===== src/rtl/wdt_pkg.sv =====
// wdt_pkg: shared state encoding and parameter-legality check for the watchdog channels
`define WDT_LEGAL(w, t, wi) (((t) >= 1) && ((t) < (64'd1 << (w))) && ((wi) < (t)))
package wdt_pkg;
  typedef enum logic [1:0] {
    WDT_IDLE    = 2'd0,
    WDT_RUN     = 2'd1,
    WDT_EXPIRED = 2'd2,
    WDT_EARLY   = 2'd3
  } wdt_state_t;
endpackage


===== src/rtl/wdt_channel.sv =====
// wdt_channel: one windowed watchdog FSM with its own timeout counter
module wdt_channel
  import wdt_pkg::*;
#(
  parameter int CNT_W   = 24,
  parameter int TIMEOUT = 150000,
  parameter int WINDOW  = 0
) (
  input  logic clk,
  input  logic reset,
  input  logic en,
  input  logic kick,
  input  logic clear,
  output logic expired,
  output logic early
);
  localparam logic [CNT_W-1:0] LAST = CNT_W'(TIMEOUT - 1);
  localparam logic [CNT_W-1:0] WIN  = CNT_W'(WINDOW);
  if (!`WDT_LEGAL(CNT_W, TIMEOUT, WINDOW)) begin : g_bad
    $error("wdt_channel: illegal CNT_W/TIMEOUT/WINDOW");
  end
  wdt_state_t state, nxt_state;
  logic [CNT_W-1:0] cnt, nxt_cnt;
  logic in_window;
  if (WINDOW == 0) begin : g_nowin
    assign in_window = 1'b1;
  end else begin : g_win
    assign in_window = cnt >= WIN;
  end
  always_comb begin
    nxt_state = state;
    nxt_cnt   = cnt;
    if (clear) begin
      nxt_state = en ? WDT_RUN : WDT_IDLE;
      nxt_cnt   = '0;
    end else if (state == WDT_IDLE) begin
      nxt_state = en ? WDT_RUN : WDT_IDLE;
      nxt_cnt   = '0;
    end else if (state == WDT_RUN) begin
      nxt_state = !en ? WDT_IDLE : (kick && !in_window) ? WDT_EARLY :
                  (!kick && cnt == LAST) ? WDT_EXPIRED : WDT_RUN;
      nxt_cnt   = (!en || kick) ? '0 : (cnt == LAST) ? cnt : cnt + 1'b1;
    end
  end
  always_ff @(posedge clk) begin
    if (!reset) begin
      state <= WDT_IDLE;
      cnt   <= '0;
    end else begin
      state <= nxt_state;
      cnt   <= nxt_cnt;
    end
  end
  assign expired = state == WDT_EXPIRED;
  assign early   = state == WDT_EARLY;
endmodule


===== src/rtl/wdt_multi.sv =====
// wdt_multi: NUM_CH independent windowed watchdogs with an aggregated interrupt
module wdt_multi
  import wdt_pkg::*;
#(
  parameter int NUM_CH  = 4,
  parameter int CNT_W   = 24,
  parameter int TIMEOUT = 150000,
  parameter int WINDOW  = 0
) (
  input  logic              clk,
  input  logic              reset,
  input  logic [NUM_CH-1:0] en,
  input  logic [NUM_CH-1:0] kick,
  input  logic [NUM_CH-1:0] clear,
  output logic [NUM_CH-1:0] expired,
  output logic [NUM_CH-1:0] early,
  output logic              irq
);
  for (genvar i = 0; i < NUM_CH; i++) begin : g_ch
    wdt_channel #(.CNT_W(CNT_W), .TIMEOUT(TIMEOUT), .WINDOW(WINDOW)) u_ch (
      .clk(clk), .reset(reset), .en(en[i]), .kick(kick[i]), .clear(clear[i]),
      .expired(expired[i]), .early(early[i])
    );
  end
  assign irq = |{expired, early};
endmodule

===== config.mk =====
export PLATFORM = asap7
export DESIGN_NAME = wdt_multi
export DESIGN_NICKNAME = d
export VERILOG_FILES = /design/src/rtl/wdt_pkg.sv /design/src/rtl/wdt_channel.sv /design/src/rtl/wdt_multi.sv
export SDC_FILE = /design/constraint.sdc
export NUM_CORES = 1
export LEC_CHECK = 0
export BUFFER_PORTS_ARGS = -buffer_cell BUFx4_ASAP7_75t_R
export CORE_UTILIZATION = 45
export CORNER = BC
export DETAILED_ROUTE_END_ITERATION = 10
export PLACE_DENSITY = 0.67
export REMOVE_ABC_BUFFERS = 1
export SYNTH_ARGS = -nofsm -noshare
export SYNTH_HDL_FRONTEND = slang
export SYNTH_HIERARCHICAL = 1
export SYNTH_MINIMUM_KEEP_SIZE = 0
export SYNTH_SLANG_ARGS = --single-unit
export TNS_END_PERCENT = 1

===== constraint.sdc =====
# times in ps, capacitances in fF
create_clock -name clk -period 310 [get_ports clk]
set_clock_uncertainty 20 [all_clocks]
set_input_delay 31 -clock clk [delete_from_list [all_inputs] [get_ports clk]]
set_output_delay 31 -clock clk [all_outputs]
set_load 2 [all_outputs]

==> results_dict.tcl, run 1 <==
set metrics [dict create \
    status "completed" \
    critPathRequiredTime_ps 335 \
    power_density_mw_per_mm2 9100 \
    drt_wl_total_mm 1.87 \
    viasPerCell 7.89 \
    synth-main-ff-cell "DFFHQNx1" \
    p_leak_nw 58.1 \
    avgSynthCellArea_um2 0.123 \
    path_buf_inv 1 \
    first_pass_iters 6 \
    grt_pass1_wl_mm 3.04 \
    holdCritPathClass "primary input to flip-flop" \
    gr-total-overflow 0 \
    utilization_pct 48.9 \
    slew_headroom_pct 76.1 \
    wl_m3_um 956 \
    synth_cell_types 33 \
    max_cap_viol_count 0 \
    dieHeight_um 16.6 \
    drv_slew 0 \
    grt_pass1_vias 6561 \
    finalSetupTns_ps 0 \
    cts_hold_buf 23 \
    cts_buffers 9 \
    hold_ws_ps 2.33 \
    ys_seq_area_share_pct 31.5 \
    tightestPinTransition_ps 76.5 \
    io_pins 23 \
    track_usage_pct 8.05 \
    dr_wl_m4_um 132 \
    period_needed_ps 270 \
    path_cells "OR4x1 > OR5x1 > OA31x2 > BUFx3 > NOR2x2 > AO221x2" \
    worstSetupEndpointType "flip-flop" \
    netlist_area_um2 96.3 \
    cts_buffer_depth 2 \
    die-area_um2 276 \
    crit_path_start_kind "flip-flop" \
    drt-m2-wl_um 753 \
    hold_viol 0 \
    start_util_pct 46.1 \
    rsz0062_at_grt "false" \
    critPathSlowestCell "DFFHQNx1" \
    cts_resized 0 \
    setup_viol 0 \
    drc 0 \
    core_area_um2 209 \
    ir_worst_vdd_mv 2.53 \
    num_antenna_cells 0 \
    wl_per_cell_um 2.04 \
    r2r_start "g_ch[0].u_ch/cnt[6]" \
    cts_post_setup_buffers_inserted 0 \
    hold_path_end "g_ch[0].u_ch/state[0]" \
    htreeDepth 3 \
    whs_path_depth 3 \
    syn_inst 782 \
    postSynth.asyncResetShare_pct 0 \
    nFillCells 1028 \
    final_nets 819 \
    critical_path_class "flip-flop to flip-flop" \
    path_max_fanout 18 \
    root_buffer "BUFx4" \
    numPortBuffers 22 \
    cts_tree "built" \
    layout-drive-gt1-share_pct 22.7 \
    fmax_ghz 3.71 \
    fp-row-count 53 \
    reg2reg_slack_ps 40 \
    ys_ff_latch 104 \
    finalCritPeriodShare_pct 87.0 \
    yosysWarnings 36 \
    crit_arrival_ps 295 \
    cts.sinks 104 \
    ff2ff_path_depth 6 \
    clk-insertion-delay-late_ps 50 \
    vias 7225 \
    path_clk_slew_ps 24 \
    ant_nets 0 \
    dieWidth_um 16.6 \
    max_stage_delay_ps 55 \
    cp_top_family "simple AND/OR/NAND/NOR gates" \
    power_w 0.000928 \
    drt-initial-drc-count 204 \
    dpl.hpwl_mm 1.39 \
    r2r_end "g_ch[0].u_ch/cnt[21]" \
    synthToLayoutAreaGrowth_pct 5.89 \
    worstHoldStart "reset" \
    grt_max_degree 27 \
    gp_congestion 0.593 \
]
[through the flow]
| step | area (um2) | cells | setup slack [ps] |
|---|---|---|---|
| 6_report | 102 | 916 | 40.2 |
| 5_1_grt | 102 | 916 | 31.2 |
| 4_1_cts | 102 | 916 | 40.5 |
| 3_5_place_dp | 98.4 | 877 | 42.2 |
| 3_3_place_gp | 98.4 | 877 | 46.5 |
| 2_1_floorplan | 92.3 | 742 | 44.9 |
[layer usage]
layer  track usage, %  part of all wire, %
M5               1.67                  1.3
M2               19.2                   40
M6                  0                    0
M7                  0                    0
M4               1.20                  7.1
M3               16.8                   51
[how the worst max path moves through the flow]
stage	startpoint	slack, ps	cells past startpoint	end
after floorplan	g_ch[0].u_ch/cnt[6]	45	5	g_ch[0].u_ch/cnt[1]
after global placement	g_ch[2].u_ch/cnt[6]	47	6	g_ch[2].u_ch/cnt[4]
after detailed placement	g_ch[0].u_ch/cnt[6]	42	6	g_ch[0].u_ch/cnt[21]
after CTS	g_ch[0].u_ch/state[1]	41	5	irq
after global routing	g_ch[2].u_ch/cnt[6]	31	6	g_ch[2].u_ch/cnt[4]
final	g_ch[0].u_ch/cnt[6]	40	6	g_ch[0].u_ch/cnt[21]
[sequential cells by signal (all words and copies together) (netlist names)]
signal           count
g_ch.u_ch/cnt       96
g_ch.u_ch/state      8
[cell usage in the layout, fill, tap and decap left out, types with 3 or more instances in the layout]
cell type,instances
BUFx3,4
BUFx4,31
INVx1,108
NOR3x1,12
AO221x1,4
OR5x1,25
OR4x1,41
AOI211x1,8
AO21x1,36
OR2x2,12
OAI21x1,20
OR3x1,20
OR4x2,4
AND2x4,4
AND3x1,56
OR3x2,4
AO32x1,20
NOR2x1,40
DFFHQNx1,104
AND5x1,20
OA31x2,8
AND4x1,16
NAND3x1,8
NAND2x1,44
NOR2x2,4
AO221x2,4
OA211x2,8
AND2x2,28
BUFx6f,3
AOI21x1,40
AO22x1,4
BUFx2,24
OA21x2,32
AO211x2,8
[cells by family after synthesis]
kind of cell | synth area share (%)
simple gates | 35.1
compound gates | 24.4
buf+inv | 9.03
flops | 31.5
[worst min-delay path, delay by kind of cell]
kind                   cells  cell delay, ps
buffers and inverters      2              35
AO/OA/AOI/OAI              1              20
[power breakdown]
group	total (W)	switching (W)	internal (W)
registers	0.000510	0.00000516	0.000505
clock network	0.000307	0.000175	0.000132
logic	0.000111	0.0000691	0.0000415
[Yosys cell counts (12+ instances only)]
master	n	area share (%)
OR5x1	25	3.0
AOI21x1	40	4.8
AND3x1	56	5.1
OR3x1	20	1.8
AND2x2	28	2.5
AND4x1	16	1.7
DFFHQNx1	104	32
OA21x2	32	3.4
NOR2x1	40	3.6
OR2x2	12	1.1
OAI21x1	20	2.4
NOR3x1	12	2.0
AND5x1	20	2.4
NAND2x1	44	4.0
AO32x1	20	2.4
INVx1	108	4.9
AO21x1	36	3.3
BUFx2	24	1.8
OR4x1	41	4.3
BUFx6f	12	1.8
[cell type report]
cell class	instances	area (um2)	area share [%]
inverters	108	4.72	4.63
flip-flops and latches	104	30.3	29.7
multi-input cells	530	57.3	56.2
repair buffers	52	4.71	4.62
well taps	106	3.09	3.03
clock inverters	3	0.262	0.257
clock buffers	13	1.57	1.54
Power figures use the tool's default switching activity.
==> run 2: changes to the inputs <==
--- a/config.mk
+++ b/config.mk
@@ -9,8 +9,9 @@
 export CORE_UTILIZATION = 45
 export CORNER = BC
 export DETAILED_ROUTE_END_ITERATION = 10
-export PLACE_DENSITY = 0.67
+export PLACE_DENSITY_LB_ADDON = 0.1
 export REMOVE_ABC_BUFFERS = 1
+export SKIP_LAST_GASP = 1
 export SYNTH_ARGS = -nofsm -noshare
 export SYNTH_HDL_FRONTEND = slang
 export SYNTH_HIERARCHICAL = 1
==> run 2 against run 1 <==
- clock power shrank 6.8%
- sequential cell count did not move
- critical endpoint is now irq
- critical path type is now flip-flop to output pin
- clock-buffer cell count is 1 higher
- global-route usage grew 0.19 points
- die area unchanged
- register-to-register slack about the same
- sequential share of layout area is essentially flat
- highest routed layer unchanged
- core utilization about the same
- hold slack improved by 3.3 ps
- via count shrank 0.57%
- routed wire length increased by 1.9%
==> results_dict.tcl, run 2 (same netlist as run 1, synthesis figures left out) <==
set metrics [dict create \
    largest_reg_flops 96 \
    wl_per_cell_um 2.07 \
    dieHeight_um 16.6 \
    critPathRequiredTime_ps 259 \
    tightestPinTransition_ps 95.7 \
    grt_pass1_wl_mm 3.09 \
    synthToLayoutAreaGrowth_pct 6.00 \
    max_cap_viol_count 0 \
    worstSetupEndpointType "output pin" \
    worstHoldStart "reset" \
    drt-initial-drc-count 132 \
    hold_path_end "g_ch[1].u_ch/state[0]" \
    p_leak_nw 58.2 \
    layout_commonest_cell "INVx1" \
    reg.largest.list "g_ch.u_ch/cnt: 96 flops, g_ch.u_ch/state: 8 flops" \
    final_nets 824 \
    vias 7184 \
    ant_nets 0 \
    power_w 0.000908 \
    layout-drive-gt1-share_pct 23.2 \
    hold_viol 0 \
    largest-register "g_ch.u_ch/cnt" \
    r2r_end "g_ch[3].u_ch/cnt[21]" \
    reg2reg_slack_ps 39 \
    cts.sinks 104 \
    first_pass_iters 3 \
    drc 0 \
    path_clk_slew_ps 22 \
    power_density_mw_per_mm2 8900 \
    wl_m3_um 990 \
    io_pins 23 \
    ff2ff_path_depth 6 \
    whs_path_depth 3 \
    fp-row-count 53 \
    viasPerCell 7.80 \
    setup_viol 0 \
    dr_wl_m4_um 96 \
    path_max_fanout 5 \
    die-area_um2 276 \
    finalNonFillerCells 921 \
    place_inst 881 \
    holdCritPathClass "primary input to flip-flop" \
    slew_headroom_pct 70.1 \
    cts_buffers 9 \
    r2r_start "g_ch[3].u_ch/cnt[2]" \
    track_usage_pct 8.24 \
    numPortBuffers 22 \
    dpl.hpwl_mm 1.38 \
    gr-total-overflow 0 \
    grt_max_degree 27 \
    drv_slew 0 \
    htreeDepth 3 \
    cts_buffer_depth 2 \
    utilization_pct 48.9 \
    status "completed" \
    gp_congestion 0.564 \
    finalSetupTns_ps 0 \
    grt_pass1_vias 6695 \
    period_needed_ps 275 \
    crit_path_start_kind "flip-flop" \
    fmax_ghz 3.64 \
    rsz0062_at_grt "false" \
    drt_wl_total_mm 1.90 \
    num_antenna_cells 0 \
    final_cell_mix "INVx1, DFFHQNx1, AND3x1, NAND2x1, OR4x1" \
    critical_path_class "flip-flop to output pin" \
    ir_worst_vdd_mv 3.10 \
    clk-insertion-delay-late_ps 50 \
    core_area_um2 209 \
    crit_arrival_ps 224 \
    start_util_pct 46.1 \
    cts_tree "built" \
    finalCritPeriodShare_pct 88.6 \
    root_buffer "BUFx4" \
    drt-m2-wl_um 790 \
    dieWidth_um 16.6 \
]
run 2: cell count changes in the layout (fill, tap and decap cells not counted), sizes merged:
cell  previous run  this run
INV            111       110
BUF             65        71
run 2: layout make-up:
cell class	instances	area, um2
clock buffer	14	1.49
clock inverter	2	0.146
fill	1086	107
inverter	108	4.72
multi-input combinational	530	57.3
sequential	104	30.3
tap	106	3.09
timing repair buffer	57	5.02
run 2: how the worst max path moves through the flow:
stage / to / from / slack (ps)
floorplan: g_ch[0].u_ch/cnt[1] / g_ch[0].u_ch/cnt[6] / 45
global placement: g_ch[3].u_ch/cnt[21] / g_ch[3].u_ch/cnt[5] / 41
detailed placement: g_ch[3].u_ch/cnt[22] / g_ch[3].u_ch/cnt[5] / 38
CTS: irq / g_ch[0].u_ch/state[1] / 33
global route: irq / g_ch[0].u_ch/state[1] / 28
finish: irq / g_ch[0].u_ch/state[1] / 35
run 2: per-stage QoR:
stage / setup WS, ps / hold WS, ps / cell area [um2]
6_report: 35.4 / 5.62 / 102
3_5_place_dp: 38.3 / 20.0 / 98.7
5_1_grt: 27.6 / 3.65 / 102
2_1_floorplan: 44.9 / 16.2 / 92.3
3_3_place_gp: 41.1 / 19.9 / 98.7
4_1_cts: 32.7 / 3.95 / 102
run 2: critical path, cell delays in order (launching register included):
cell and delay, ps:
DFFHQNx1 53, INVx1 16, AND2x2 19, OR4x1 31, OR5x1 34, BUFx4 20
run 2: what timing repair did:
| item | CTS | global route |
|---|---|---|
| gates resized for setup | 0 | 0 |
| hold buffers | 24 | 0 |
| hold endpoints to repair | 8 | 0 |
| setup endpoints to repair | 0 | 0 |
| setup buffers | 0 | 0 |
run 2: report_power, final:
part | internal (W) | switching, W
sequential | 0.000505 | 0.00000506
combinational | 0.0000426 | 0.0000696
clock | 0.000115 | 0.000171
total | 0.000662 | 0.000245
run 2: per-layer routing:
| layer | track usage (%) | vias to the layer above | part of all wire (%) |
|---|---|---|---|
| M1 | - | 2898 | - |
| M3 | 17.8 | 285 | 52 |
| M4 | 1.51 | 20 | 5.0 |
| M6 | 0 | 0 | 0 |
| M2 | 18.9 | 3981 | 42 |
| M5 | 1.54 | 0 | 1.3 |
| M7 | 0 | - | 0 |
==> run 3: changes to the inputs <==
--- a/config.mk
+++ b/config.mk
@@ -10,6 +10,7 @@
 export CORNER = BC
 export DETAILED_ROUTE_END_ITERATION = 10
 export PLACE_DENSITY_LB_ADDON = 0.1
+export RECOVER_POWER = 100
 export REMOVE_ABC_BUFFERS = 1
 export SKIP_LAST_GASP = 1
 export SYNTH_ARGS = -nofsm -noshare
==> run 3 against run 2 <==
- sequential power barely moved
- die area did not move
- largest cell class unchanged
- non-clock buffer count did not move
- maximum frequency fell by 3.7%
==> results_dict.tcl, run 3 (same netlist as run 1, synthesis figures left out) <==
set metrics [dict create \
    status "completed" \
    reg.largest.list "g_ch.u_ch/cnt: 96 flops, g_ch.u_ch/state: 8 flops" \
    grt_pass1_wl_mm 3.09 \
    tightestPinTransition_ps 89.2 \
    grt_pass1_vias 6695 \
    drv_slew 0 \
    finalCritPeriodShare_pct 91.9 \
    io_pins 23 \
    path_clk_slew_ps 23 \
    cts_buffers 9 \
    dieHeight_um 16.6 \
    drc 0 \
    die-area_um2 276 \
    slew_headroom_pct 72.1 \
    place_area_um2 98.7 \
    vias 7153 \
    crit_path_start_kind "flip-flop" \
    utilization_pct 48.6 \
    largest-register "g_ch.u_ch/cnt" \
    root_buffer "BUFx4" \
    fmax_ghz 3.51 \
    drt_wl_total_mm 1.90 \
    p_leak_nw 57.5 \
    finalSetupTns_ps 0 \
    synthToLayoutAreaGrowth_pct 5.38 \
    worstSetupEndpointType "flip-flop" \
    crit_arrival_ps 315 \
    dpl.hpwl_mm 1.38 \
    cts.sinks 104 \
    max_cap_viol_count 0 \
    fp-row-count 53 \
    period_needed_ps 285 \
    final_area_um2 101 \
    holdCritPathClass "primary input to flip-flop" \
    start_util_pct 46.1 \
    wl_per_cell_um 2.07 \
    dieWidth_um 16.6 \
    largest_reg_flops 96 \
    final_nets 824 \
    gp_congestion 0.564 \
    viasPerCell 7.77 \
    critical_path_class "flip-flop to flip-flop" \
    cts_resized 0 \
    clk-insertion-delay-late_ps 50 \
    layout-drive-gt1-share_pct 22.7 \
    setup_viol 0 \
    final_cell_mix "INVx1, DFFHQNx1, AND3x1, NOR2x1, NAND2x1" \
    ir_worst_vdd_mv 3.10 \
    power_density_mw_per_mm2 8910 \
    first_pass_iters 4 \
    numPortBuffers 22 \
    track_usage_pct 8.24 \
    critPathRequiredTime_ps 339 \
    hold_viol 0 \
    layout_commonest_cell "INVx1" \
    drt-initial-drc-count 127 \
    core_area_um2 209 \
    htreeDepth 3 \
    ant_nets 0 \
    grt_max_degree 27 \
    cts_tree "built" \
    gr-total-overflow 0 \
    cts_buffer_depth 2 \
    rsz0062_at_grt "false" \
    num_antenna_cells 0 \
    cts_post_setup_buffers_inserted 0 \
    path_max_fanout 26 \
]
-- run 3: cell count changes in the layout (fill, tap and decap cells not counted) --
| cell | change |
|---|---|
| NOR2x1 | +4 |
| BUFx6f | -1 |
| BUFx3 | -8 |
| AND2x2 | +3 |
| NOR2x2 | -4 |
| BUFx2 | +9 |
| AND2x4 | -3 |
-- run 3: final cells by class --
| class | instances | area, um2 |
|---|---|---|
| clock buffers | 14 | 1.49 |
| clock inverters | 2 | 0.146 |
| fillers | 1089 | 107 |
| inverters | 108 | 4.72 |
| multi-input cells | 530 | 56.8 |
| flip-flops and latches | 104 | 30.3 |
| well taps | 106 | 3.09 |
| repair buffers | 57 | 4.83 |
-- run 3: path summary, 6_finish.rpt --
path / depth (start not counted) / startpoint / slack, ps / to
min reg2reg: 1 / g_ch[0].u_ch/cnt[5] / 21 / g_ch[0].u_ch/cnt[5]
max: 6 / g_ch[0].u_ch/cnt[6] / 25 / g_ch[0].u_ch/cnt[17]
max reg2reg: 6 / g_ch[0].u_ch/cnt[6] / 25 / g_ch[0].u_ch/cnt[17]
min: 3 / reset / 5 / g_ch[1].u_ch/state[0]
-- run 3: report_power, final --
part           total [W]  internal [W]  leakage, nW  switching (W)
sequential      0.000510      0.000505         17.1     0.00000508
combinational   0.000108     0.0000397         39.1      0.0000680
clock           0.000286      0.000115         1.23       0.000171
-- run 3: through the flow --
stage	hold slack (ps)	cells	setup slack (ps)	total power (W)
after detailed placement	20.0	881	38.3	0.000636
final	5.42	921	25.0	0.000903
after CTS	3.95	921	32.7	0.000913
after global placement	19.9	881	41.1	0.000635
after global routing	3.65	921	20.4	0.000926
after floorplan	16.2	742	44.9	0.000605
-- run 3: critical path: stages (launching register included) --
cell,delay [ps]
DFFHQNx1,55
OR4x1,30
OR5x1,37
OA31x2,49
BUFx2,44
AND5x1,27
OA31x2,17
-- run 3: timing repair --
item | 4_1_cts | 5_1_grt
hold buffers | 24 | 0
endpoints found under the hold margin | 8 | 0
setup endpoints to repair | 0 | 0
-- run 3: routing by layer --
layer  routed length, um  global-route usage, %  vias to the layer above
M1                     -                      -                     2898
M2                   788                   18.9                     3971
M3                   997                   17.8                      262
M4                    91                   1.51                       22
M5                    26                   1.54                        0
M6                     0                      0                        0
M7                     0                      0                        -
